Note: the PDK is modified. The flow below ran on ASAP7 with modified .lib files, in which the cells' delays, pin capacitances and power were randomly rescaled. The results are therefore not those of the original ASAP7. The other PDK files (.lef, .gds, wire RC) are unchanged.

## config.mk

```make
export PLATFORM = asap7
export DESIGN_NAME = prog_clock_divider
export DESIGN_NICKNAME = d
export VERILOG_FILES = /design/src/rtl/prog_clock_divider.sv
export SDC_FILE = /design/constraint.sdc
export NUM_CORES = 1
export LEC_CHECK = 0
export BC_NLDM_LIB_FILES = /design/modified/asap7sc7p5t_AO_RVT_FF_nldm_211120.lib /design/modified/asap7sc7p5t_INVBUF_RVT_FF_nldm_220122.lib /design/modified/asap7sc7p5t_OA_RVT_FF_nldm_211120.lib /design/modified/asap7sc7p5t_SIMPLE_RVT_FF_nldm_211120.lib /design/modified/asap7sc7p5t_SEQ_RVT_FF_nldm_220123.lib
export BUFFER_PORTS_ARGS = -buffer_cell BUFx2_ASAP7_75t_R
export CAP_MARGIN = 15
export CORE_AREA = 1.5 1.5 39.6 39.8
export CORNER = BC
export CTS_BUF_LIST = BUFx4_ASAP7_75t_R BUFx8_ASAP7_75t_R BUFx16f_ASAP7_75t_R
export CTS_CLUSTER_DIAMETER = 10
export DETAILED_ROUTE_END_ITERATION = 10
export DIE_AREA = 0 0 41.1 41.3
export GPL_TIMING_DRIVEN = 0
export PLACE_DENSITY = 0.54
export SLEW_MARGIN = 30
export SYNTH_ARGS = -nofsm -noshare
export SYNTH_HDL_FRONTEND = slang
export SYNTH_SLANG_ARGS = --single-unit
```

## constraint.sdc

```tcl
# times in ps, capacitances in fF
create_clock -name i_CLK -period 560 [get_ports i_CLK]
set_clock_uncertainty 10 [all_clocks]
set_input_delay 0 -clock i_CLK [delete_from_list [all_inputs] [get_ports i_CLK]]
set_output_delay 0 -clock i_CLK [all_outputs]
set_load 2 [all_outputs]
```

## src/rtl/prog_clock_divider.sv

```systemverilog
// Multi-channel programmable clock divider with shadowed divide values and a global phase restart.
// Optional per-period tick outputs are built only when PROG_CLOCK_DIVIDER_TICK_EN is defined.
module prog_clock_divider #(
  parameter int CH          = 4,
  parameter int WIDTH       = 32,
  parameter int DEFAULT_DIV = 100000,
  localparam int AW         = (CH > 1) ? $clog2(CH) : 1
) (
  input  logic             i_CLK,
  input  logic             i_RST_N,
  input  logic [CH-1:0]    i_EN,
  input  logic             i_SYNC,
  input  logic             i_WE,
  input  logic [AW-1:0]    i_ADDR,
  input  logic [WIDTH-1:0] i_DIV,
  output logic [CH-1:0]    o_CLK,
  output logic [CH-1:0]    o_TICK
);

  function automatic logic [WIDTH-1:0] clamp_div(input logic [WIDTH-1:0] v);
    return (v < WIDTH'(2)) ? WIDTH'(2) : v;
  endfunction

  localparam logic [WIDTH-1:0] RST_DIV = clamp_div(WIDTH'(DEFAULT_DIV));

  logic [WIDTH-1:0] cnt_q [CH];
  logic [WIDTH-1:0] cnt_d [CH];
  logic [WIDTH-1:0] div_q [CH];
  logic [WIDTH-1:0] div_d [CH];
  logic [WIDTH-1:0] shd_q [CH];
  logic [WIDTH-1:0] shd_d [CH];
  logic [WIDTH-1:0] inc   [CH];
  logic [WIDTH-1:0] half  [CH];
  logic [CH-1:0]    wrap;
  logic [CH-1:0]    clk_d;

  // ">=" rather than "==" so a counter left beyond a shrunken D (loaded while
  // disabled) wraps at once instead of running to 2^WIDTH.
  always_comb begin
    for (int c = 0; c < CH; c++) begin
      inc[c]   = cnt_q[c] + WIDTH'(1);
      half[c]  = (div_q[c] >> 1) + WIDTH'(div_q[c][0]);
      wrap[c]  = (cnt_q[c] >= div_q[c] - WIDTH'(1));
      cnt_d[c] = cnt_q[c];
      clk_d[c] = o_CLK[c];
      div_d[c] = div_q[c];
      shd_d[c] = shd_q[c];
      if (i_SYNC) begin
        cnt_d[c] = '0;
        clk_d[c] = 1'b0;
        div_d[c] = shd_q[c];
      end else if (!i_EN[c]) begin
        div_d[c] = shd_q[c];
      end else if (wrap[c]) begin
        cnt_d[c] = '0;
        clk_d[c] = 1'b0;
        div_d[c] = shd_q[c];
      end else begin
        cnt_d[c] = inc[c];
        clk_d[c] = (inc[c] >= half[c]);
      end
      if (i_WE && (int'(i_ADDR) == c)) shd_d[c] = clamp_div(i_DIV);
    end
  end

  always_ff @(posedge i_CLK or negedge i_RST_N) begin
    if (!i_RST_N) begin
      for (int c = 0; c < CH; c++) begin
        cnt_q[c] <= '0;
        div_q[c] <= RST_DIV;
        shd_q[c] <= RST_DIV;
      end
      o_CLK <= '0;
    end else begin
      for (int c = 0; c < CH; c++) begin
        cnt_q[c] <= cnt_d[c];
        div_q[c] <= div_d[c];
        shd_q[c] <= shd_d[c];
      end
      o_CLK <= clk_d;
    end
  end

`ifdef PROG_CLOCK_DIVIDER_TICK_EN
  logic [CH-1:0] tick_d;

  always_comb begin
    tick_d = '0;
    for (int c = 0; c < CH; c++) tick_d[c] = !i_SYNC && i_EN[c] && wrap[c];
  end

  always_ff @(posedge i_CLK or negedge i_RST_N) begin
    if (!i_RST_N) o_TICK <= '0;
    else          o_TICK <= tick_d;
  end
`else
  assign o_TICK = '0;
`endif

endmodule

```

## asap7_excerpts/config.mk

```make
# Excerpt of asap7/config.mk
# The design's config.mk overrides what is set with ?=.
export DONT_USE_CELLS          = *x1p*_ASAP7* *xp*_ASAP7*
export DONT_USE_CELLS          += SDF* ICG*
export PLACE_DENSITY ?= 0.60
export MIN_ROUTING_LAYER       ?= M2
export MIN_CLK_ROUTING_LAYER   ?= M4
export MAX_ROUTING_LAYER       ?= M7
```

## asap7_excerpts/tech.lef

```lef
# Excerpt of asap7/lef/asap7_tech_1x_201209.lef
LAYER M1
  TYPE ROUTING ;
  DIRECTION VERTICAL ;
  PITCH 0.036 ;
  WIDTH 0.018 ;
END M1
LAYER M2
  TYPE ROUTING ;
  DIRECTION HORIZONTAL ;
  WIDTH 0.018 ;
  PITCH 0.045 0.036 ;
END M2
LAYER M3
  TYPE ROUTING ;
  DIRECTION VERTICAL ;
  PITCH 0.036 ;
  WIDTH 0.018 ;
END M3
LAYER M4
  TYPE ROUTING ;
  DIRECTION HORIZONTAL ;
  PITCH 0.048 ;
  WIDTH 0.024 ;
END M4
LAYER M5
  TYPE ROUTING ;
  DIRECTION VERTICAL ;
  PITCH 0.048 ;
  WIDTH 0.024 ;
END M5
LAYER M6
  TYPE ROUTING ;
  DIRECTION HORIZONTAL ;
  PITCH 0.064 ;
  WIDTH 0.032 ;
END M6
LAYER M7
  TYPE ROUTING ;
  DIRECTION VERTICAL ;
  PITCH 0.064 ;
  WIDTH 0.032 ;
  TYPE ROUTING ;
  DIRECTION VERTICAL ;
END M7
# Excerpt of asap7/lef/asap7sc7p5t_28_R_1x_220121a.lef
SITE asap7sc7p5t
  CLASS CORE ;
  SIZE 0.054 BY 0.270 ;
END asap7sc7p5t
```

## asap7_excerpts/setRC.tcl

```tcl
# Excerpt of asap7/setRC.tcl
# Resistance in kohm and capacitance in fF, per um of wire. Final timing uses extracted values instead.
set_layer_rc -layer M2 -resistance 4.62311E-02 -capacitance 1.84542E-01
set_layer_rc -layer M3 -resistance 3.63251E-02 -capacitance 1.53955E-01
set_layer_rc -layer M4 -resistance 2.03083E-02 -capacitance 1.89434E-01
set_layer_rc -layer M5 -resistance 1.93005E-02 -capacitance 1.71593E-01
set_layer_rc -layer M6 -resistance 1.18619E-02 -capacitance 1.76146E-01
set_layer_rc -layer M7 -resistance 1.25311E-02 -capacitance 1.47030E-01
set_wire_rc -signal -resistance 3.23151E-02 -capacitance 1.73323E-01
set_wire_rc -clock -resistance 5.13971E-02 -capacitance 1.44549E-01
```

## asap7_excerpts/modified/cells.lib

```liberty
/* modified .lib: these are not the original PDK's values */
/* Excerpt of the modified library that the flow read. It holds, for a selection of cell families,
   the type with the most instances after synthesis of the first run. Some cells of the worst setup
   path after layout of the first run are included. Some of that path's arcs have their delay table,
   with only the index points near the path's slews and loads. Where several tables fit an arc's
   edges, the slowest sets its delay; tables that set no delay on this path are left out. Further
   tables are examples, with their first few index points only. Units and nominal conditions, the
   same in each file, are given once. Everything else is left out. */
/* /design/modified/asap7sc7p5t_AO_RVT_FF_nldm_211120.lib (modified) */
library (asap7sc7p5t_AO_RVT_FF_nldm_211120) {
  delay_model : table_lookup;
  capacitive_load_unit (1,ff);
  leakage_power_unit : "1pW";
  time_unit : "1ps";
  voltage_unit : "1V";
  nom_voltage : 0.77;
  lu_table_template (delay_template_7x7_x1) {
    variable_1 : input_net_transition;
    variable_2 : total_output_net_capacitance;
  }
  cell (AO21x1_ASAP7_75t_R) {
    area : 0.08748;
    leakage_power () {
      value : 141.066;
    }
    pin (Y) {
      direction : output;
      function : "(A1 * A2) + (B)";
      max_capacitance : 46.08;
    }
    pin (A1) {
      direction : input;
      capacitance : 0.527007;
      rise_capacitance : 0.527007;
      fall_capacitance : 0.519857;
    }
    pin (A2) {
      direction : input;
      capacitance : 0.539047;
      rise_capacitance : 0.539047;
      fall_capacitance : 0.538901;
    }
    pin (B) {
      direction : input;
      capacitance : 0.539294;
      rise_capacitance : 0.532795;
      fall_capacitance : 0.539294;
    }
  }
  cell (AOI21x1_ASAP7_75t_R) {
    area : 0.11664;
    pin (Y) {
      direction : output;
      function : "(!A1 * !B) + (!A2 * !B)";
      max_capacitance : 23.04;
      timing () {
        related_pin : "B";
        timing_sense : negative_unate;
        timing_type : combinational;
        when : "(A1 * !A2)";
        cell_fall (delay_template_7x7_x1) {
          index_1 ("20, 40");
          index_2 ("1.44, 2.88");
          values ( \
            "8.64654, 11.4795", \
            "11.0523, 14.8431" \
          );
        }
      }
    }
    pin (A1) {
      direction : input;
      capacitance : 1.05382;
      rise_capacitance : 1.03979;
      fall_capacitance : 1.05382;
    }
    pin (A2) {
      direction : input;
      capacitance : 0.926304;
      rise_capacitance : 0.925514;
      fall_capacitance : 0.926304;
    }
    pin (B) {
      direction : input;
      capacitance : 1.05538;
      rise_capacitance : 1.05538;
      fall_capacitance : 1.05326;
    }
  }
}
/* /design/modified/asap7sc7p5t_INVBUF_RVT_FF_nldm_220122.lib (modified) */
library (asap7sc7p5t_INVBUF_RVT_FF_nldm_211120) {
  lu_table_template (delay_template_7x7_x1) {
    variable_1 : input_net_transition;
    variable_2 : total_output_net_capacitance;
  }
  power_lut_template (power_template_7x7_x1) {
    variable_1 : input_transition_time;
    variable_2 : total_output_net_capacitance;
  }
  cell (BUFx2_ASAP7_75t_R) {
    area : 0.0729;
    leakage_power () {
      value : 81.7599;
    }
    pin (Y) {
      direction : output;
      function : "A";
      max_capacitance : 92.16;
      internal_power () {
        related_pin : "A";
        rise_power (power_template_7x7_x1) {
          index_1 ("5, 10, 20");
          index_2 ("1.44, 2.88, 5.76");
          values ( \
            "0.141943, 0.148421, 0.155296", \
            "0.137695, 0.143335, 0.14988", \
            "0.134087, 0.138028, 0.141534" \
          );
        }
      }
    }
    pin (A) {
      direction : input;
      capacitance : 0.502027;
      rise_capacitance : 0.502027;
      fall_capacitance : 0.501734;
    }
  }
  cell (BUFx4f_ASAP7_75t_R) {
    area : 0.11664;
    pin (Y) {
      direction : output;
      function : "A";
      max_capacitance : 184.32;
      timing () {
        related_pin : "A";
        timing_sense : positive_unate;
        timing_type : combinational;
        cell_fall (delay_template_7x7_x1) {
          index_1 ("10, 20, 40");
          index_2 ("5.76, 11.52, 23.04");
          values ( \
            "15.362, 18.8282, 25.2443", \
            "18.1372, 21.6172, 27.9959", \
            "22.4704, 26.0545, 32.5676" \
          );
        }
      }
    }
    pin (A) {
      direction : input;
      capacitance : 0.948256;
      rise_capacitance : 0.948256;
      fall_capacitance : 0.947769;
    }
  }
  cell (INVx1_ASAP7_75t_R) {
    area : 0.04374;
    leakage_power () {
      value : 35.2255;
    }
    pin (Y) {
      direction : output;
      function : "!A";
      max_capacitance : 46.08;
      timing () {
        related_pin : "A";
        timing_sense : negative_unate;
        timing_type : combinational;
        cell_rise (delay_template_7x7_x1) {
          index_1 ("5, 10, 20");
          index_2 ("0.72, 1.44, 2.88");
          values ( \
            "4.53029, 6.25288, 9.62597", \
            "5.8195, 7.71972, 11.0776", \
            "7.64398, 10.168, 14.1454" \
          );
        }
      }
    }
    pin (A) {
      direction : input;
      capacitance : 0.615344;
      rise_capacitance : 0.61531;
      fall_capacitance : 0.615344;
    }
  }
}
/* /design/modified/asap7sc7p5t_OA_RVT_FF_nldm_211120.lib (modified) */
library (asap7sc7p5t_OA_RVT_FF_nldm_211120) {
  lu_table_template (delay_template_7x7_x1) {
    variable_1 : input_net_transition;
    variable_2 : total_output_net_capacitance;
  }
  cell (OA21x2_ASAP7_75t_R) {
    area : 0.10206;
    leakage_power () {
      value : 223.763;
    }
    pin (Y) {
      direction : output;
      function : "(A1 * B) + (A2 * B)";
      max_capacitance : 92.16;
      timing () {
        related_pin : "B";
        timing_sense : positive_unate;
        timing_type : combinational;
        when : "(A1 * !A2)";
        cell_rise (delay_template_7x7_x1) {
          index_1 ("10, 20");
          index_2 ("1.44, 2.88, 5.76");
          values ( \
            "20.0523, 23.035, 28.1584", \
            "22.15, 25.1284, 30.256" \
          );
        }
      }
    }
    pin (A1) {
      direction : input;
      capacitance : 0.513236;
      rise_capacitance : 0.5064;
      fall_capacitance : 0.513236;
    }
    pin (A2) {
      direction : input;
      capacitance : 0.538247;
      rise_capacitance : 0.538247;
      fall_capacitance : 0.538189;
    }
    pin (B) {
      direction : input;
      capacitance : 0.528146;
      rise_capacitance : 0.528146;
      fall_capacitance : 0.522279;
    }
  }
}
/* /design/modified/asap7sc7p5t_SIMPLE_RVT_FF_nldm_211120.lib (modified) */
library (asap7sc7p5t_SIMPLE_RVT_FF_nldm_250407) {
  lu_table_template (delay_template_7x7) {
    variable_1 : input_net_transition;
    variable_2 : total_output_net_capacitance;
  }
  power_lut_template (power_template_7x7) {
    variable_1 : input_transition_time;
    variable_2 : total_output_net_capacitance;
  }
  cell (AND2x2_ASAP7_75t_R) {
    area : 0.08748;
    cell_leakage_power : 133.429;
    leakage_power () {
      value : 133.429;
    }
    pin (Y) {
      direction : output;
      function : "(A * B)";
      max_capacitance : 92.16;
    }
    pin (A) {
      direction : input;
      capacitance : 0.452422;
      rise_capacitance : 0.452422;
      fall_capacitance : 0.443389;
    }
    pin (B) {
      direction : input;
      capacitance : 0.461609;
      rise_capacitance : 0.460911;
      fall_capacitance : 0.461609;
    }
  }
  cell (AND4x1_ASAP7_75t_R) {
    area : 0.10206;
    pin (Y) {
      direction : output;
      function : "(A * B * C * D)";
      max_capacitance : 46.08;
      timing () {
        related_pin : "B";
        timing_sense : positive_unate;
        timing_type : combinational;
        cell_rise (delay_template_7x7) {
          index_1 ("40, 80, 160");
          index_2 ("0.72, 1.44, 2.88");
          values ( \
            "26.8455, 29.8673, 34.9022", \
            "31.5787, 34.667, 39.7502", \
            "38.5798, 41.7988, 47.0103" \
          );
        }
      }
    }
    pin (A) {
      direction : input;
      capacitance : 0.526072;
      rise_capacitance : 0.52511;
      fall_capacitance : 0.526072;
    }
    pin (B) {
      direction : input;
      capacitance : 0.491087;
      rise_capacitance : 0.491087;
      fall_capacitance : 0.482653;
    }
    pin (C) {
      direction : input;
      capacitance : 0.489689;
      rise_capacitance : 0.489689;
      fall_capacitance : 0.480506;
    }
    pin (D) {
      direction : input;
      capacitance : 0.504045;
      rise_capacitance : 0.504045;
      fall_capacitance : 0.494278;
    }
  }
  cell (MAJx2_ASAP7_75t_R) {
    area : 0.13122;
    cell_leakage_power : 207.841;
    leakage_power () {
      value : 207.841;
    }
    pin (Y) {
      direction : output;
      function : "(A * B) + (A * C) + (B * C)";
      max_capacitance : 92.16;
      timing () {
        related_pin : "A";
        timing_sense : positive_unate;
        timing_type : combinational;
        cell_rise (delay_template_7x7) {
          index_1 ("5, 10");
          index_2 ("1.44, 2.88");
          values ( \
            "15.2387, 17.5963", \
            "16.5631, 18.9171" \
          );
        }
      }
    }
    pin (A) {
      direction : input;
      capacitance : 0.7393;
      rise_capacitance : 0.7393;
      fall_capacitance : 0.738957;
    }
    pin (B) {
      direction : input;
      capacitance : 1.40078;
      rise_capacitance : 1.38841;
      fall_capacitance : 1.40078;
    }
    pin (C) {
      direction : input;
      capacitance : 1.20631;
      rise_capacitance : 1.20345;
      fall_capacitance : 1.20631;
    }
  }
  cell (NAND2x1_ASAP7_75t_R) {
    area : 0.08748;
    cell_leakage_power : 70.1019;
    leakage_power () {
      value : 70.1019;
    }
    pin (Y) {
      direction : output;
      function : "(!A) + (!B)";
      max_capacitance : 46.08;
      timing () {
        related_pin : "B";
        timing_sense : negative_unate;
        timing_type : combinational;
        cell_rise (delay_template_7x7) {
          index_1 ("5, 10, 20");
          index_2 ("0.72, 1.44");
          values ( \
            "4.92139, 6.56655", \
            "6.16506, 7.83395", \
            "7.9365, 10.1436" \
          );
        }
      }
    }
    pin (A) {
      direction : input;
      capacitance : 0.906343;
      rise_capacitance : 0.906343;
      fall_capacitance : 0.87806;
    }
    pin (B) {
      direction : input;
      capacitance : 0.907662;
      rise_capacitance : 0.90631;
      fall_capacitance : 0.907662;
    }
  }
  cell (NOR2x1_ASAP7_75t_R) {
    area : 0.08748;
    cell_leakage_power : 85.7823;
    leakage_power () {
      value : 85.7823;
    }
    pin (Y) {
      direction : output;
      function : "(!A * !B)";
      max_capacitance : 46.08;
      timing () {
        related_pin : "A";
        timing_sense : negative_unate;
        timing_type : combinational;
        cell_rise (delay_template_7x7) {
          index_1 ("5, 10, 20");
          index_2 ("0.72, 1.44, 2.88");
          values ( \
            "5.01103, 6.40619, 9.13493", \
            "5.91112, 7.35081, 10.0932", \
            "7.07073, 8.78723, 11.8345" \
          );
        }
      }
    }
    pin (A) {
      direction : input;
      capacitance : 1.11123;
      rise_capacitance : 1.07381;
      fall_capacitance : 1.11123;
    }
    pin (B) {
      direction : input;
      capacitance : 1.12627;
      rise_capacitance : 1.12627;
      fall_capacitance : 1.12427;
    }
  }
  cell (OR3x1_ASAP7_75t_R) {
    area : 0.08748;
    cell_leakage_power : 63.3418;
    leakage_power () {
      value : 63.3418;
    }
    pin (Y) {
      direction : output;
      function : "(A) + (B) + (C)";
      max_capacitance : 46.08;
    }
    pin (A) {
      direction : input;
      capacitance : 0.581789;
      rise_capacitance : 0.581789;
      fall_capacitance : 0.580696;
    }
    pin (B) {
      direction : input;
      capacitance : 0.545736;
      rise_capacitance : 0.535299;
      fall_capacitance : 0.545736;
    }
    pin (C) {
      direction : input;
      capacitance : 0.575179;
      rise_capacitance : 0.563515;
      fall_capacitance : 0.575179;
    }
  }
  cell (OR4x1_ASAP7_75t_R) {
    area : 0.10206;
    pin (Y) {
      direction : output;
      function : "(A) + (B) + (C) + (D)";
      max_capacitance : 46.08;
      timing () {
        related_pin : "C";
        timing_sense : positive_unate;
        timing_type : combinational;
        cell_fall (delay_template_7x7) {
          index_1 ("5, 10, 20, 40");
          index_2 ("0.72, 1.44");
          values ( \
            "31.2637, 34.8667", \
            "32.3805, 35.9669", \
            "34.5892, 38.1711", \
            "38.3083, 42.0255" \
          );
        }
      }
    }
    pin (A) {
      direction : input;
      capacitance : 0.584668;
      rise_capacitance : 0.584668;
      fall_capacitance : 0.583288;
    }
    pin (B) {
      direction : input;
      capacitance : 0.546144;
      rise_capacitance : 0.535908;
      fall_capacitance : 0.546144;
    }
    pin (C) {
      direction : input;
      capacitance : 0.544977;
      rise_capacitance : 0.533703;
      fall_capacitance : 0.544977;
    }
    pin (D) {
      direction : input;
      capacitance : 0.561094;
      rise_capacitance : 0.548836;
      fall_capacitance : 0.561094;
    }
  }
  cell (TIEHIx1_ASAP7_75t_R) {
    area : 0.04374;
    cell_leakage_power : 1.23673;
    leakage_power () {
      value : 1.23673;
    }
    pin (H) {
      direction : output;
      function : "1";
    }
  }
  cell (XNOR2x2_ASAP7_75t_R) {
    area : 0.16038;
    cell_leakage_power : 145.103;
    leakage_power () {
      value : 145.103;
    }
    pin (Y) {
      direction : output;
      function : "(A * B) + (!A * !B)";
      max_capacitance : 92.16;
      timing () {
        related_pin : "A";
        timing_sense : non_unate;
        timing_type : combinational;
        cell_rise (delay_template_7x7) {
          index_1 ("5, 10, 20");
          index_2 ("1.44, 2.88");
          values ( \
            "14.9294, 16.5619", \
            "15.7613, 17.3977", \
            "17.2173, 18.8516" \
          );
        }
      }
      internal_power () {
        related_pin : "B";
        rise_power (power_template_7x7) {
          index_1 ("5, 10");
          index_2 ("1.44, 2.88");
          values ( \
            "0.730318, 0.741844", \
            "0.723341, 0.734177" \
          );
        }
      }
    }
    pin (A) {
      direction : input;
      capacitance : 1.04977;
      rise_capacitance : 1.04356;
      fall_capacitance : 1.04977;
    }
    pin (B) {
      direction : input;
      capacitance : 0.98391;
      rise_capacitance : 0.98391;
      fall_capacitance : 0.89067;
    }
  }
}
/* /design/modified/asap7sc7p5t_SEQ_RVT_FF_nldm_220123.lib (modified) */
library (asap7sc7p5t_SEQ_RVT_FF_nldm_220123) {
  lu_table_template (delay_template_7x7) {
    variable_1 : input_net_transition;
    variable_2 : total_output_net_capacitance;
  }
  power_lut_template (passive_power_template_7x1) {
    variable_1 : input_transition_time;
  }
  cell (DFFASRHQNx1_ASAP7_75t_R) {
    area : 0.37908;
    leakage_power () {
      value : 192.578;
    }
    pin (QN) {
      direction : output;
      function : "IQN";
      max_capacitance : 46.08;
      timing () {
        related_pin : "CLK";
        timing_sense : non_unate;
        timing_type : rising_edge;
        cell_rise (delay_template_7x7) {
          index_1 ("10, 20, 40");
          index_2 ("0.72, 1.44");
          values ( \
            "38.459, 42.001", \
            "41.1668, 44.7092", \
            "45.1073, 48.6359" \
          );
        }
      }
    }
    pin (CLK) {
      direction : input;
      capacitance : 0.422648;
      rise_capacitance : 0.422648;
      fall_capacitance : 0.422485;
      internal_power () {
        when : "(!D * !RESETN * !SETN * !QN)";
        rise_power (passive_power_template_7x1) {
          index_1 ("5, 10, 20");
          values ( \
            "0.30105, 0.296694, 0.292475" \
          );
        }
      }
    }
    pin (D) {
      direction : input;
      capacitance : 0.52368;
      rise_capacitance : 0.52368;
      fall_capacitance : 0.521229;
    }
    pin (RESETN) {
      direction : input;
      capacitance : 0.674444;
      rise_capacitance : 0.674444;
      fall_capacitance : 0.672255;
    }
    pin (SETN) {
      direction : input;
      capacitance : 0.978146;
      rise_capacitance : 0.976172;
      fall_capacitance : 0.978146;
    }
    ff (IQN,IQNN) {
      clear : "!SETN";
      clocked_on : "CLK";
      next_state : "!D";
      preset : "!RESETN";
    }
  }
}
```

(results with the modified .lib)
Use of the excerpt's cells after synthesis of the first run --
Instances and area:
- DFFASRHQNx1 | number 388, total area 147.083 um2
- BUFx2 | number 320, total area 23.328 um2
- INVx1 | number 282, total area 12.335 um2
- XNOR2x2 | number 276, total area 44.265 um2
- AO21x1 | number 264, total area 23.095 um2
- NOR2x1 | number 228, total area 19.945 um2
- NAND2x1 | number 208, total area 18.196 um2
- OA21x2 | number 189, total area 19.289 um2
- OR3x1 | number 157, total area 13.734 um2
- AND2x2 | number 115, total area 10.060 um2
- OR4x1 | number 109, total area 11.125 um2
- AOI21x1 | number 84, total area 9.798 um2
- AND4x1 | number 78, total area 7.961 um2
- MAJx2 | number 38, total area 4.986 um2
- BUFx4f | number 4, total area 0.467 um2
- TIEHIx1 | number 1, total area 0.044 um2
- types not in the excerpt (30) | number 887, total area 110.473 um2
- all cells | number 3628, total area 476.183 um2

Slew, load and delay along the final worst setup path of the first run --
With extracted wires. A load is pins plus wire; the timer also models wire resistance, so a delay can differ from the table's value at that load.
Start of the path: path type flip-flop to flip-flop, clock arrival at the launching flip-flop 66.0 ps
Arcs:
- DFFASRHQNx1 | timing arc CLK->QN, edges rise->rise, wire delay to the input 0.0 ps, input transition 10.7 ps, fanout 1, output load 0.68 fF, arc delay 38.4 ps
- BUFx2 | timing arc A->Y, edges rise->rise, wire delay to the input 0.1 ps, input transition 12.8 ps, fanout 7, output load 6.56 fF, arc delay 20.2 ps
- AND5x1 | timing arc C->Y, edges rise->rise, wire delay to the input 1.0 ps, input transition 21.9 ps, fanout 9, output load 6.68 fF, arc delay 47.9 ps
- AND4x1 | timing arc B->Y, edges rise->rise, wire delay to the input 0.3 ps, input transition 48.9 ps, fanout 1, output load 0.62 fF, arc delay 27.5 ps
- BUFx2 | timing arc A->Y, edges rise->rise, wire delay to the input 0.1 ps, input transition 10.5 ps, fanout 7, output load 6.38 fF, arc delay 19.6 ps
- AND5x1 | timing arc E->Y, edges rise->rise, wire delay to the input 1.2 ps, input transition 21.3 ps, fanout 4, output load 4.76 fF, arc delay 42.6 ps
- AOI21x1 | timing arc B->Y, edges rise->fall, wire delay to the input 1.1 ps, input transition 37.5 ps, fanout 2, output load 1.92 fF, arc delay 11.9 ps
- OR4x1 | timing arc C->Y, edges fall->fall, wire delay to the input 0.2 ps, input transition 15.0 ps, fanout 1, output load 0.64 fF, arc delay 33.1 ps
- OR5x1 | timing arc D->Y, edges fall->fall, wire delay to the input 0.1 ps, input transition 11.6 ps, fanout 2, output load 1.85 fF, arc delay 46.0 ps
- OR4x1 | timing arc A->Y, edges fall->fall, wire delay to the input 0.3 ps, input transition 22.4 ps, fanout 1, output load 1.37 fF, arc delay 35.7 ps
- AO211x2 | timing arc B->Y, edges fall->fall, wire delay to the input 0.2 ps, input transition 16.8 ps, fanout 2, output load 1.16 fF, arc delay 16.0 ps
- AND3x1 | timing arc C->Y, edges fall->fall, wire delay to the input 0.1 ps, input transition 5.9 ps, fanout 3, output load 1.76 fF, arc delay 14.7 ps
- BUFx3 | timing arc A->Y, edges fall->fall, wire delay to the input 0.1 ps, input transition 11.6 ps, fanout 10, output load 9.75 fF, arc delay 17.9 ps
- BUFx4f | timing arc A->Y, edges fall->fall, wire delay to the input 5.0 ps, input transition 25.0 ps, fanout 10, output load 11.91 fF, arc delay 21.8 ps
- NAND2x1 | timing arc B->Y, edges fall->rise, wire delay to the input 2.4 ps, input transition 19.8 ps, fanout 1, output load 0.64 fF, arc delay 7.6 ps
- OA21x2 | timing arc B->Y, edges rise->rise, wire delay to the input 0.1 ps, input transition 10.2 ps, fanout 1, output load 0.72 fF, arc delay 18.6 ps
End of the path: arrival 497.6 ps, required time 600.3 ps, setup slack 102.8 ps

(results with the modified .lib)
==> flow_summary.json, run 1 <==
{
  "status": "completed",
  "drc": 0,
  "arrival_ps": 498,
  "num_io_pins": 50,
  "synthCells": 3628,
  "ys_seq_area_frac": 0.3089,
  "cts_made_buffers": 38,
  "clock_path_buffers": 3,
  "gp_congestion": 0.5839,
  "slowest_delay_ps": 48,
  "clk_latency_ps": 66,
  "final_nets": 4440,
  "n_fill_cell": 7319,
  "cts_sinks": 388,
  "grt_use_total": 0.08899,
  "setup_viol": 0,
  "tightest_slew_ps": 242.3,
  "relSlewSlack": 0.2429,
  "p_int_uw": 1755,
  "p_leak_uw": 0.3837,
  "grt_pass1_wl_um": 19200,
  "final_common_cell": "BUFx2",
  "grt_pass1_vias": 32410,
  "ctsHtreeMaxLevel": 2,
  "p_comb_frac": 0.349,
  "yosysTopAreaCell": "DFFASRHQNx1",
  "wl_m4_um": 1091,
  "final_area_um2": 548.1,
  "die_y_um": 41.30,
  "clock_tree.root_cell": "BUFx8",
  "drtPass1Iterations": 6,
  "vias_per_cell": 7.890,
  "path_class": "reg -> reg",
  "grt_max_degree": 91,
  "wl_per_cell_um": 2.739,
  "power.total_uw": 2944,
  "maxCapViolCount": 0,
  "fp-row-count": 141,
  "ys_warn_count": 1,
  "finalCritPeriodShare": 0.8165,
  "wl_m2_um": 5362,
  "p_per_area_nw_per_um2": 5372,
  "syn_avg_cell_area_um2": 0.1313,
  "p_clk_frac": 0.330,
  "fin_util": 0.3782,
  "rsz0062_at_grt": "false",
  "drive_above_1_share": 0.3823,
  "slowest_stage": "AND5x1",
  "diodes": 0,
  "clk_pin_slew_ps": 11,
  "drv_slew": 0,
  "irDropWorstVdd_mv": 2.382,
  "areaGrowthSynthToFinish_pct": 15.09,
  "antenna_left": 0,
  "io_buffers": 45,
  "min_path_type": "in -> reg",
  "final_cell_mix": "654 x BUFx2, 388 x DFFASRHQNx1, 388 x TIEHIx1",
  "initial_core_util": 0.3286,
  "wirelength_um": 13090,
  "synth_area_leaders": "DFFASRHQNx1 31%, XNOR2x2 9.3%, BUFx2 4.9%",
  "wl_m3_um": 6286,
  "period_minus_slack_ps": 457.2,
  "crit_fanout": 10,
  "synth_area_um2": 476.2,
  "synth-seq-cells": 388,
  "hpwl_um": 9171,
  "core_um2": 1449,
  "switching_share": 0.4038,
  "power.switching_uw": 1189,
  "die_x_um": 41.10,
  "place_area_um2": 508.5,
  "synth-main-ff-cell": "DFFASRHQNx1",
  "fmax_ghz": 2.187,
  "via_count": 37720,
  "finalHoldViolations": 0,
  "drt_iter0_drc": 986,
  "start_kind": "flop",
  "overflow": 0,
  "async_flop_share": 1.000,
  "cp-end-kind": "flop",
  "pwr-share-seq": 0.321,
  "synth.distinct_cells": 46,
  "worstPathRequired_ps": 600,
  "synth_top_area_share": 0.3089,
  "cts_setup_buffers": 0,
  "path_cells": "BUFx2 -> AND5x1 -> AND4x1 -> BUFx2 -> AND5x1 -> AOI21x1 -> OR4x1 -> OR5x1 -> OR4x1 -> AO211x2 -> AND3x1 -> BUFx3 -> BUFx4f -> NAND2x1 -> OA21x2",
  "die_area_um2": 1697,
  "cts_tree": "done",
  "dr.max_layer_used": "M6"
}
==> sequential cells by signal (all words and copies together), names as in the netlist <==
signal and count:
o_CLK 4, cnt_q 128, div_q 128, shd_q 128
==> power by group through the flow <==
| stage | clock network (uW) | registers (uW) | logic [uW] |
|---|---|---|---|
| floorplan | 0 | 939 | 831 |
| global placement | 0 | 969 | 968 |
| detailed placement | 0 | 956 | 977 |
| CTS | 992 | 944 | 1020 |
| global route | 1030 | 951 | 1080 |
| finish | 972 | 945 | 1030 |
==> what timing repair did <==
item / CTS / global route
endpoints found under the hold margin: 453 / 0
hold buffers: 290 / 0
resized for setup: 0 / 0
==> cell usage after synthesis, types with 2 or more instances <==
master and n:
INVx1 282, AO32x1 44, BUFx2 320, NAND3x1 20
OA31x2 9, BUFx3 11, OAI22x1 74, AO33x2 6
OA211x2 97, XNOR2x2 276, AO31x2 10, AOI22x1 17
XOR2x2 51, DFFASRHQNx1 388, OR3x1 157, OR5x1 43
AND3x1 115, AOI21x1 84, NAND2x1 208, BUFx4f 4
AO22x1 39, OA21x2 189, BUFx6f 3, OA22x2 29
AND2x2 115, AND4x1 78, AOI221x1 3, MAJx2 38
AOI211x1 10, OA33x2 3, OAI21x1 79, OR2x2 102
AO221x1 39, OR4x1 109, NOR3x1 16, AND5x1 45
AO211x2 6, OA222x2 10, NOR2x1 228, AO21x1 264
AO222x2 2
==> worst paths after layout <==
check	from	endpoint	slack, ps	cells after the start
min in group asynchronous	i_RST_N	div_q[38]	12	7
worst max register to register	div_q[10]	div_q[4]	103	15
worst max-delay path	div_q[10]	div_q[4]	103	15
worst min-delay path	i_DIV[25]	shd_q[121]	3	7
max in group asynchronous	i_RST_N	shd_q[105]	319	10
worst min register to register	shd_q[42]	div_q[42]	26	1
==> routing by layer <==
| layer | vias to the layer above | track usage |
|---|---|---|
| M7 | - | 0 |
| M1 | 13960 | - |
| M2 | 21730 | 0.2218 |
| M5 | 2 | 0.01655 |
| M6 | 0 | 0 |
| M3 | 1839 | 0.1769 |
| M4 | 191 | 0.01804 |
==> cell families after synthesis <==
| logic type | count (synthesis) | share of synthesized area |
|---|---|---|
| xor+xnor | 328 | 0.1105 |
| buf+inv | 621 | 0.07906 |
| compound gates | 1014 | 0.2470 |
| flops | 388 | 0.3089 |
| other cells | 2 | 0.0001837 |
| fa+ha+maj | 38 | 0.01047 |
| simple gates | 1237 | 0.2439 |
==> per-stage QoR <==
| step | hold WS [ps] | cells | worst slack (ps) | setup TNS, ps |
|---|---|---|---|---|
| 2_1_floorplan | -35.79 | 4018 | 144.4 | 0 |
| 3_3_place_gp | 11.33 | 4416 | -127.8 | -3180 |
| 3_5_place_dp | -8.015 | 4421 | 107.1 | 0 |
| 4_1_cts | 0.005343 | 4781 | 103.9 | 0 |
| 5_1_grt | 2.187 | 4781 | 89.51 | 0 |
| 6_report | 2.757 | 4781 | 102.8 | 0 |
==> worst max-delay path: cells and delay by family (launching register included) <==
kind                   cells  cell delay (ps)
buffers and inverters      4               79
DFF                        1               38
AOI/OAI and AO/OA          3               46
and+or+nand+nor            8              255
==> cell type report <==
cell class,instances,area (um2),area share
multi-input combinational,2617,291.4,0.5316
tie,392,17.15,0.03128
clock buffer,46,13.37,0.02439
buffer,339,25.31,0.04618
timing repair buffer,340,26.13,0.04767
clock inverter,24,5.030,0.009178
tap,353,10.29,0.01878
sequential,388,147.1,0.2684
inverter,282,12.33,0.02251
Note: power is estimated with default switching activity, not from simulation.
==> inputs of run 2 (changes only) <==
==> constraint.sdc (replaced) <==
# times in ps, capacitances in fF
create_clock -name i_CLK -period 450 [get_ports i_CLK]
set_clock_uncertainty 10 [all_clocks]
set_input_delay 0 -clock i_CLK [delete_from_list [all_inputs] [get_ports i_CLK]]
set_output_delay 0 -clock i_CLK [all_outputs]
set_load 2 [all_outputs]
(results with the modified .lib)
==> flow_summary.json, run 2 (synthesis results as in run 1) <==
{
  "finalCritPeriodShare": 0.9796,
  "switching_share": 0.4040,
  "cts_made_buffers": 38,
  "p_clk_frac": 0.330,
  "path_class": "reg -> reg",
  "drtPass1Iterations": 4,
  "grt_pass1_vias": 32420,
  "fin_util": 0.3790,
  "status": "completed",
  "placed_cells": 4421,
  "drv_slew": 0,
  "setup_viol": 0,
  "drt_iter0_drc": 1026,
  "power.switching_uw": 1481,
  "final_cell_mix": "654 x BUFx2, 388 x DFFASRHQNx1, 388 x TIEHIx1",
  "cts_tree": "done",
  "die_x_um": 41.10,
  "vias_per_cell": 7.911,
  "grt_use_total": 0.08900,
  "hpwl_um": 9171,
  "crit_fanout": 10,
  "reg_top3": "cnt_q: 128 flops, div_q: 128 flops, shd_q: 128 flops",
  "rsz0062_at_grt": "true",
  "io_buffers": 45,
  "p_per_area_nw_per_um2": 6677,
  "wl_m3_um": 6278,
  "grt_pass1_wl_um": 19200,
  "gp_congestion": 0.5839,
  "fmax_ghz": 2.269,
  "drc": 0,
  "clock_path_buffers": 3,
  "min_path_type": "in -> reg",
  "grtUsagem2": 0.2218,
  "m4_usage": 0.01804,
  "initial_core_util": 0.3286,
  "final_nets": 4447,
  "power.total_uw": 3667,
  "finalHoldViolations": 0,
  "maxCapViolCount": 0,
  "clk_pin_slew_ps": 10,
  "wl_per_cell_um": 2.735,
  "p_comb_frac": 0.350,
  "diodes": 0,
  "cts_sinks": 388,
  "die_area_um2": 1697,
  "p_int_uw": 2185,
  "wl_m2_um": 5372,
  "tightest_slew_ps": 241.3,
  "wirelength_um": 13090,
  "arrival_ps": 480,
  "die_y_um": 41.30,
  "use_m3": 0.1770,
  "period_minus_slack_ps": 440.8,
  "areaGrowthSynthToFinish_pct": 15.34,
  "p_leak_uw": 0.3850,
  "antenna_left": 0,
  "relSlewSlack": 0.2459,
  "core_um2": 1449,
  "clk_latency_ps": 66,
  "worstPathRequired_ps": 489,
  "final_cells": 4788,
  "busiest_layer": "M2",
  "overflow": 0,
  "drive_above_1_share": 0.3847,
  "grt_max_degree": 91,
  "ctsHtreeMaxLevel": 2,
  "final_common_cell": "BUFx2",
  "cp-end-kind": "flop",
  "pwr-share-seq": 0.320,
  "clock_tree.root_cell": "BUFx8",
  "wl_m4_um": 1096,
  "whs_ps": 3.561,
  "fp-row-count": 141,
  "via_count": 37880,
  "num_io_pins": 50,
  "start_kind": "flop",
  "irDropWorstVdd_mv": 2.965
}
## run 2: cell types whose count changed in the layout (fill, tap and decap cells not counted)
cell	previous run	this run
AND5x2	0	3
BUFx3	11	18
OR3x2	1	3
AND4x1	78	77
OR3x1	157	155
AND5x1	45	42
AND4x2	0	1
## run 2: power groups by stage
stage / registers [uW] / logic (uW) / clock network [uW]
4_1_cts: 1170 / 1280 / 1230
2_1_floorplan: 1170 / 1030 / 0
6_report: 1170 / 1280 / 1210
3_5_place_dp: 1190 / 1220 / 0
5_1_grt: 1180 / 1350 / 1280
3_3_place_gp: 1210 / 1200 / 0
## run 2: repair_timing
action / in CTS / in global routing
pin swaps: 0 / 15
setup endpoints to repair: 40 / 55
hold buffers: 290 / 0
endpoints found under the hold margin: 453 / 0
setup buffers: 1 / 6
resized for setup: 1 / 5
## run 2: final timing paths
kind,slack [ps],end,cells past startpoint,start
max,9,div_q[126],13,div_q[96]
min,4,shd_q[121],7,i_DIV[25]
max reg2reg,9,div_q[126],13,div_q[96]
min reg2reg,26,div_q[42],1,shd_q[42]
max in group asynchronous,209,shd_q[105],10,i_RST_N
min in group asynchronous,13,div_q[38],7,i_RST_N
## run 2: critical path, cell delays in order, from the launching register on
cell         delay [ps]
DFFASRHQNx1          38
BUFx2                21
AND5x1               45
AND5x1               51
AND5x1               35
XNOR2x2              17
XNOR2x2              18
OR5x1                41
OR3x1                27
OA21x2               22
OAI21x1              14
BUFx2                24
BUFx2                28
OA21x2               25
## run 2: final cells by class
class	instances	area (um2)
Tap cell	353	10.29
Inverter	282	12.33
Fill cell	7326	900.1
Timing Repair Buffer	347	26.74
Clock inverter	24	5.030
Clock buffer	46	13.37
Tie cell	392	17.15
Multi-Input combinational cell	2617	291.9
Sequential cell	388	147.1
Buffer	339	25.31
## run 2: routing by layer
metal  share of wire  vias up
M1                 -    13970
M2              0.41    21850
M3              0.48     1873
M4             0.084      182
M5             0.027        0
M6                 0        0
M7                 0        -
## run 2: stage by stage
step	setup WS, ps	cell area (um2)	setup TNS [ps]
finish	9.179	549.2	0
global route	-5.428	549.2	-10.92
CTS	1.848	548.3	0
detailed placement	-2.899	508.5	-35.00
global placement	-237.8	506.8	-15187
floorplan	34.41	493.2	0
==> inputs of run 3 (changes only) <==
--- a/config.mk
+++ b/config.mk
@@ -5,17 +5,18 @@
 export SDC_FILE = /design/constraint.sdc
 export NUM_CORES = 1
 export LEC_CHECK = 0
+export ABC_AREA = 1
 export BC_NLDM_LIB_FILES = /design/modified/asap7sc7p5t_AO_RVT_FF_nldm_211120.lib /design/modified/asap7sc7p5t_INVBUF_RVT_FF_nldm_220122.lib /design/modified/asap7sc7p5t_OA_RVT_FF_nldm_211120.lib /design/modified/asap7sc7p5t_SIMPLE_RVT_FF_nldm_211120.lib /design/modified/asap7sc7p5t_SEQ_RVT_FF_nldm_220123.lib
 export BUFFER_PORTS_ARGS = -buffer_cell BUFx2_ASAP7_75t_R
 export CAP_MARGIN = 15
-export CORE_AREA = 1.5 1.5 39.6 39.8
+export CORE_AREA = 1.5 1.5 43.9 44.1
 export CORNER = BC
 export CTS_BUF_LIST = BUFx4_ASAP7_75t_R BUFx8_ASAP7_75t_R BUFx16f_ASAP7_75t_R
 export CTS_CLUSTER_DIAMETER = 10
 export DETAILED_ROUTE_END_ITERATION = 10
-export DIE_AREA = 0 0 41.1 41.3
+export DIE_AREA = 0 0 45.4 45.6
 export GPL_TIMING_DRIVEN = 0
-export PLACE_DENSITY = 0.54
+export PLACE_DENSITY = 0.53
 export SLEW_MARGIN = 30
 export SYNTH_ARGS = -nofsm -noshare
 export SYNTH_HDL_FRONTEND = slang
(results with the modified .lib)
==> flow_summary.json, run 3 <==
{
  "cp-end-kind": "flop",
  "rsz0062_at_grt": "false",
  "finalHoldViolations": 0,
  "p_int_uw": 2246,
  "core_um2": 1795,
  "fp-row-count": 157,
  "die_x_um": 45.40,
  "ctsHtreeMaxLevel": 2,
  "slowest_stage": "DFFASRHQNx1",
  "drt_iter0_drc": 632,
  "gp_congestion": 0.5696,
  "p_per_area_nw_per_um2": 6317,
  "yosysTopAreaCell": "DFFASRHQNx1",
  "start_kind": "flop",
  "min_path_type": "in -> reg",
  "cp.buffers_inverters": 4,
  "path_class": "reg -> reg",
  "num_io_pins": 50,
  "clk_pin_slew_ps": 12,
  "arrival_ps": 395,
  "ys_warn_count": 1,
  "yosysMostFrequentCell": "NAND2x1",
  "finalWorstSetupSlack_ps": 98.03,
  "clk_latency_ps": 72,
  "grt_pass1_vias": 36330,
  "p_leak_uw": 0.4292,
  "finalCritPeriodShare": 0.7822,
  "tightest_slew_ps": 263.0,
  "cts_sinks": 388,
  "reg_top3": "cnt_q: 128 flops, div_q: 128 flops, shd_q: 128 flops",
  "pwr-share-seq": 0.283,
  "grt_pass1_wl_um": 20430,
  "via_count": 38970,
  "ys_seq_area_frac": 0.2491,
  "syn_avg_cell_area_um2": 0.1233,
  "synthCells": 4790,
  "synth_area_um2": 590.4,
  "synth_top_cells_by_count": "1356 x NAND2x1, 828 x NOR2x1, 591 x INVx1, 445 x XOR2x2, 388 x DFFASRHQNx1",
  "synth-seq-cells": 388,
  "p_comb_frac": 0.416,
  "vias_per_cell": 6.491,
  "synth_area_leaders": "DFFASRHQNx1 25%, NAND2x1 20%, NOR2x1 12%",
  "cts_setup_buffers": 0,
  "antenna_left": 0,
  "synth-main-ff-cell": "DFFASRHQNx1",
  "hpwl_um": 10180,
  "grt_max_degree": 92,
  "whs_ps": 7.144,
  "drv_slew": 0,
  "worstPathRequired_ps": 493,
  "final_common_cell": "NAND2x1",
  "switching_share": 0.4672,
  "final_nets": 5622,
  "io_buffers": 41,
  "diodes": 0,
  "period_minus_slack_ps": 352.0,
  "fmax_ghz": 2.841,
  "maxCapViolCount": 0,
  "synth_top_area_share": 0.2491,
  "cts_tree": "done",
  "grt_use_total": 0.07761,
  "status": "completed",
  "clock_path_buffers": 3,
  "wirelength_um": 13480,
  "die_area_um2": 2070,
  "cpMostUsedCell": "NOR2x1",
  "synth.distinct_cells": 40,
  "place_ws_ps": 114.5,
  "cts_made_buffers": 39,
  "slowest_delay_ps": 59,
  "path_cells": "NAND2x2 -> NOR2x1 -> NAND2x2 -> NOR2x1 -> NAND2x1 -> NOR2x1 -> XOR2x2 -> XOR2x2 -> NOR2x1 -> NAND2x1 -> INVx1 -> NAND2x1 -> NOR2x1 -> NOR2x1 -> NAND3x2 -> BUFx2 -> BUFx2 -> BUFx4f -> NAND2x1 -> NAND2x1",
  "critPathTopFamily": "simple AND/OR/NAND/NOR gates",
  "initial_core_util": 0.3290,
  "wl_per_cell_um": 2.245,
  "p_clk_frac": 0.301,
  "async_flop_share": 1.000,
  "power.switching_uw": 1970,
  "irDropWorstVdd_mv": 2.790,
  "drive_above_1_share": 0.2308,
  "areaGrowthSynthToFinish_pct": 13.05,
  "die_y_um": 45.60,
  "crit_fanout": 10,
  "overflow": 0,
  "drtPass1Iterations": 5,
  "drc": 0,
  "clock_tree.root_cell": "BUFx8",
  "power.total_uw": 4216,
  "final_cell_mix": "1356 x NAND2x1, 828 x NOR2x1, 591 x INVx1",
  "setup_viol": 0,
  "relSlewSlack": 0.1782
}
-- run 3: changes by cell type after synthesis, moves of 197 or more --
cell,delta
XNOR2x2,-244
NOR2x1,+600
NAND3x1,+277
NAND2x1,+1148
BUFx2,-197
XOR2x2,+394
INVx1,+309
-- run 3: logic make-up after synthesis --
| kind of cell | Yosys count | share of synthesized area |
|---|---|---|
| buffers and inverters | 795 | 0.07636 |
| other | 2 | 0.0001482 |
| XOR/XNOR | 490 | 0.1334 |
| adder cells (fa/ha/maj) | 18 | 0.004001 |
| flip-flops | 388 | 0.2491 |
| AO/OA/AOI/OAI | 367 | 0.06606 |
| AND/OR/NAND/NOR | 2730 | 0.4709 |
-- run 3: cell type report --
class                   instances  area [um2]
plain buffers                 197       18.82
clock buffers                  44       13.09
clock inverters                27       7.655
fillers                      9033        1127
inverters                     598       26.26
multi-input cells            3605       398.1
flip-flops and latches        388       147.1
well taps                     393       11.46
tie cells                     392       17.15
repair buffers                359       27.76
-- run 3: what timing repair did --
item                                   in CTS  in global routing
gates resized for setup                     0                  0
endpoints found under the hold margin     738                  0
hold buffers                              312                  0
-- run 3: final timing paths --
kind                       startpoint         to  slack (ps)  depth (start not counted)
setup / recovery            div_q[64]  div_q[89]          98                         20
hold / removal              i_DIV[26]  shd_q[90]           7                          7
setup reg to reg            div_q[64]  div_q[89]          98                         20
hold reg to reg             shd_q[65]  div_q[65]          29                          3
max in group asynchronous     i_RST_N  div_q[47]         190                         12
min in group asynchronous     i_RST_N   cnt_q[5]          16                         10
-- run 3: power by group through the flow --
stage / Clock, uW / Sequential, uW / Combinational [uW]
final: 1270 / 1190 / 1750
after global routing: 1340 / 1200 / 1860
after CTS: 1290 / 1200 / 1770
after detailed placement: 0 / 1210 / 1700
after global placement: 0 / 1230 / 1690
after floorplan: 0 / 1190 / 1480
-- run 3: routing by layer --
metal	vias to the layer above	routed length, um	GRT usage
M5	2	164	0.008306
M3	1292	6674	0.1598
M4	113	1107	0.02052
M7	-	0	0
M1	15580	-	-
M2	21980	5530	0.1877
M6	0	1	0
-- run 3: through the flow --
step	instances	utilization	TNS, ps	instance area, um2
floorplan	5180	-	0	607.4
global placement	5614	0.3465	-20718	621.9
detailed placement	5619	0.3475	0	623.6
CTS	6002	0.3717	0	667.1
global route	6003	0.3719	0	667.4
finish	6003	0.3719	0	667.4
-- run 3: worst min-delay path: cells and delay by family --
kind,cells,cell delay [ps]
compound gates,1,15
buf+inv,6,80
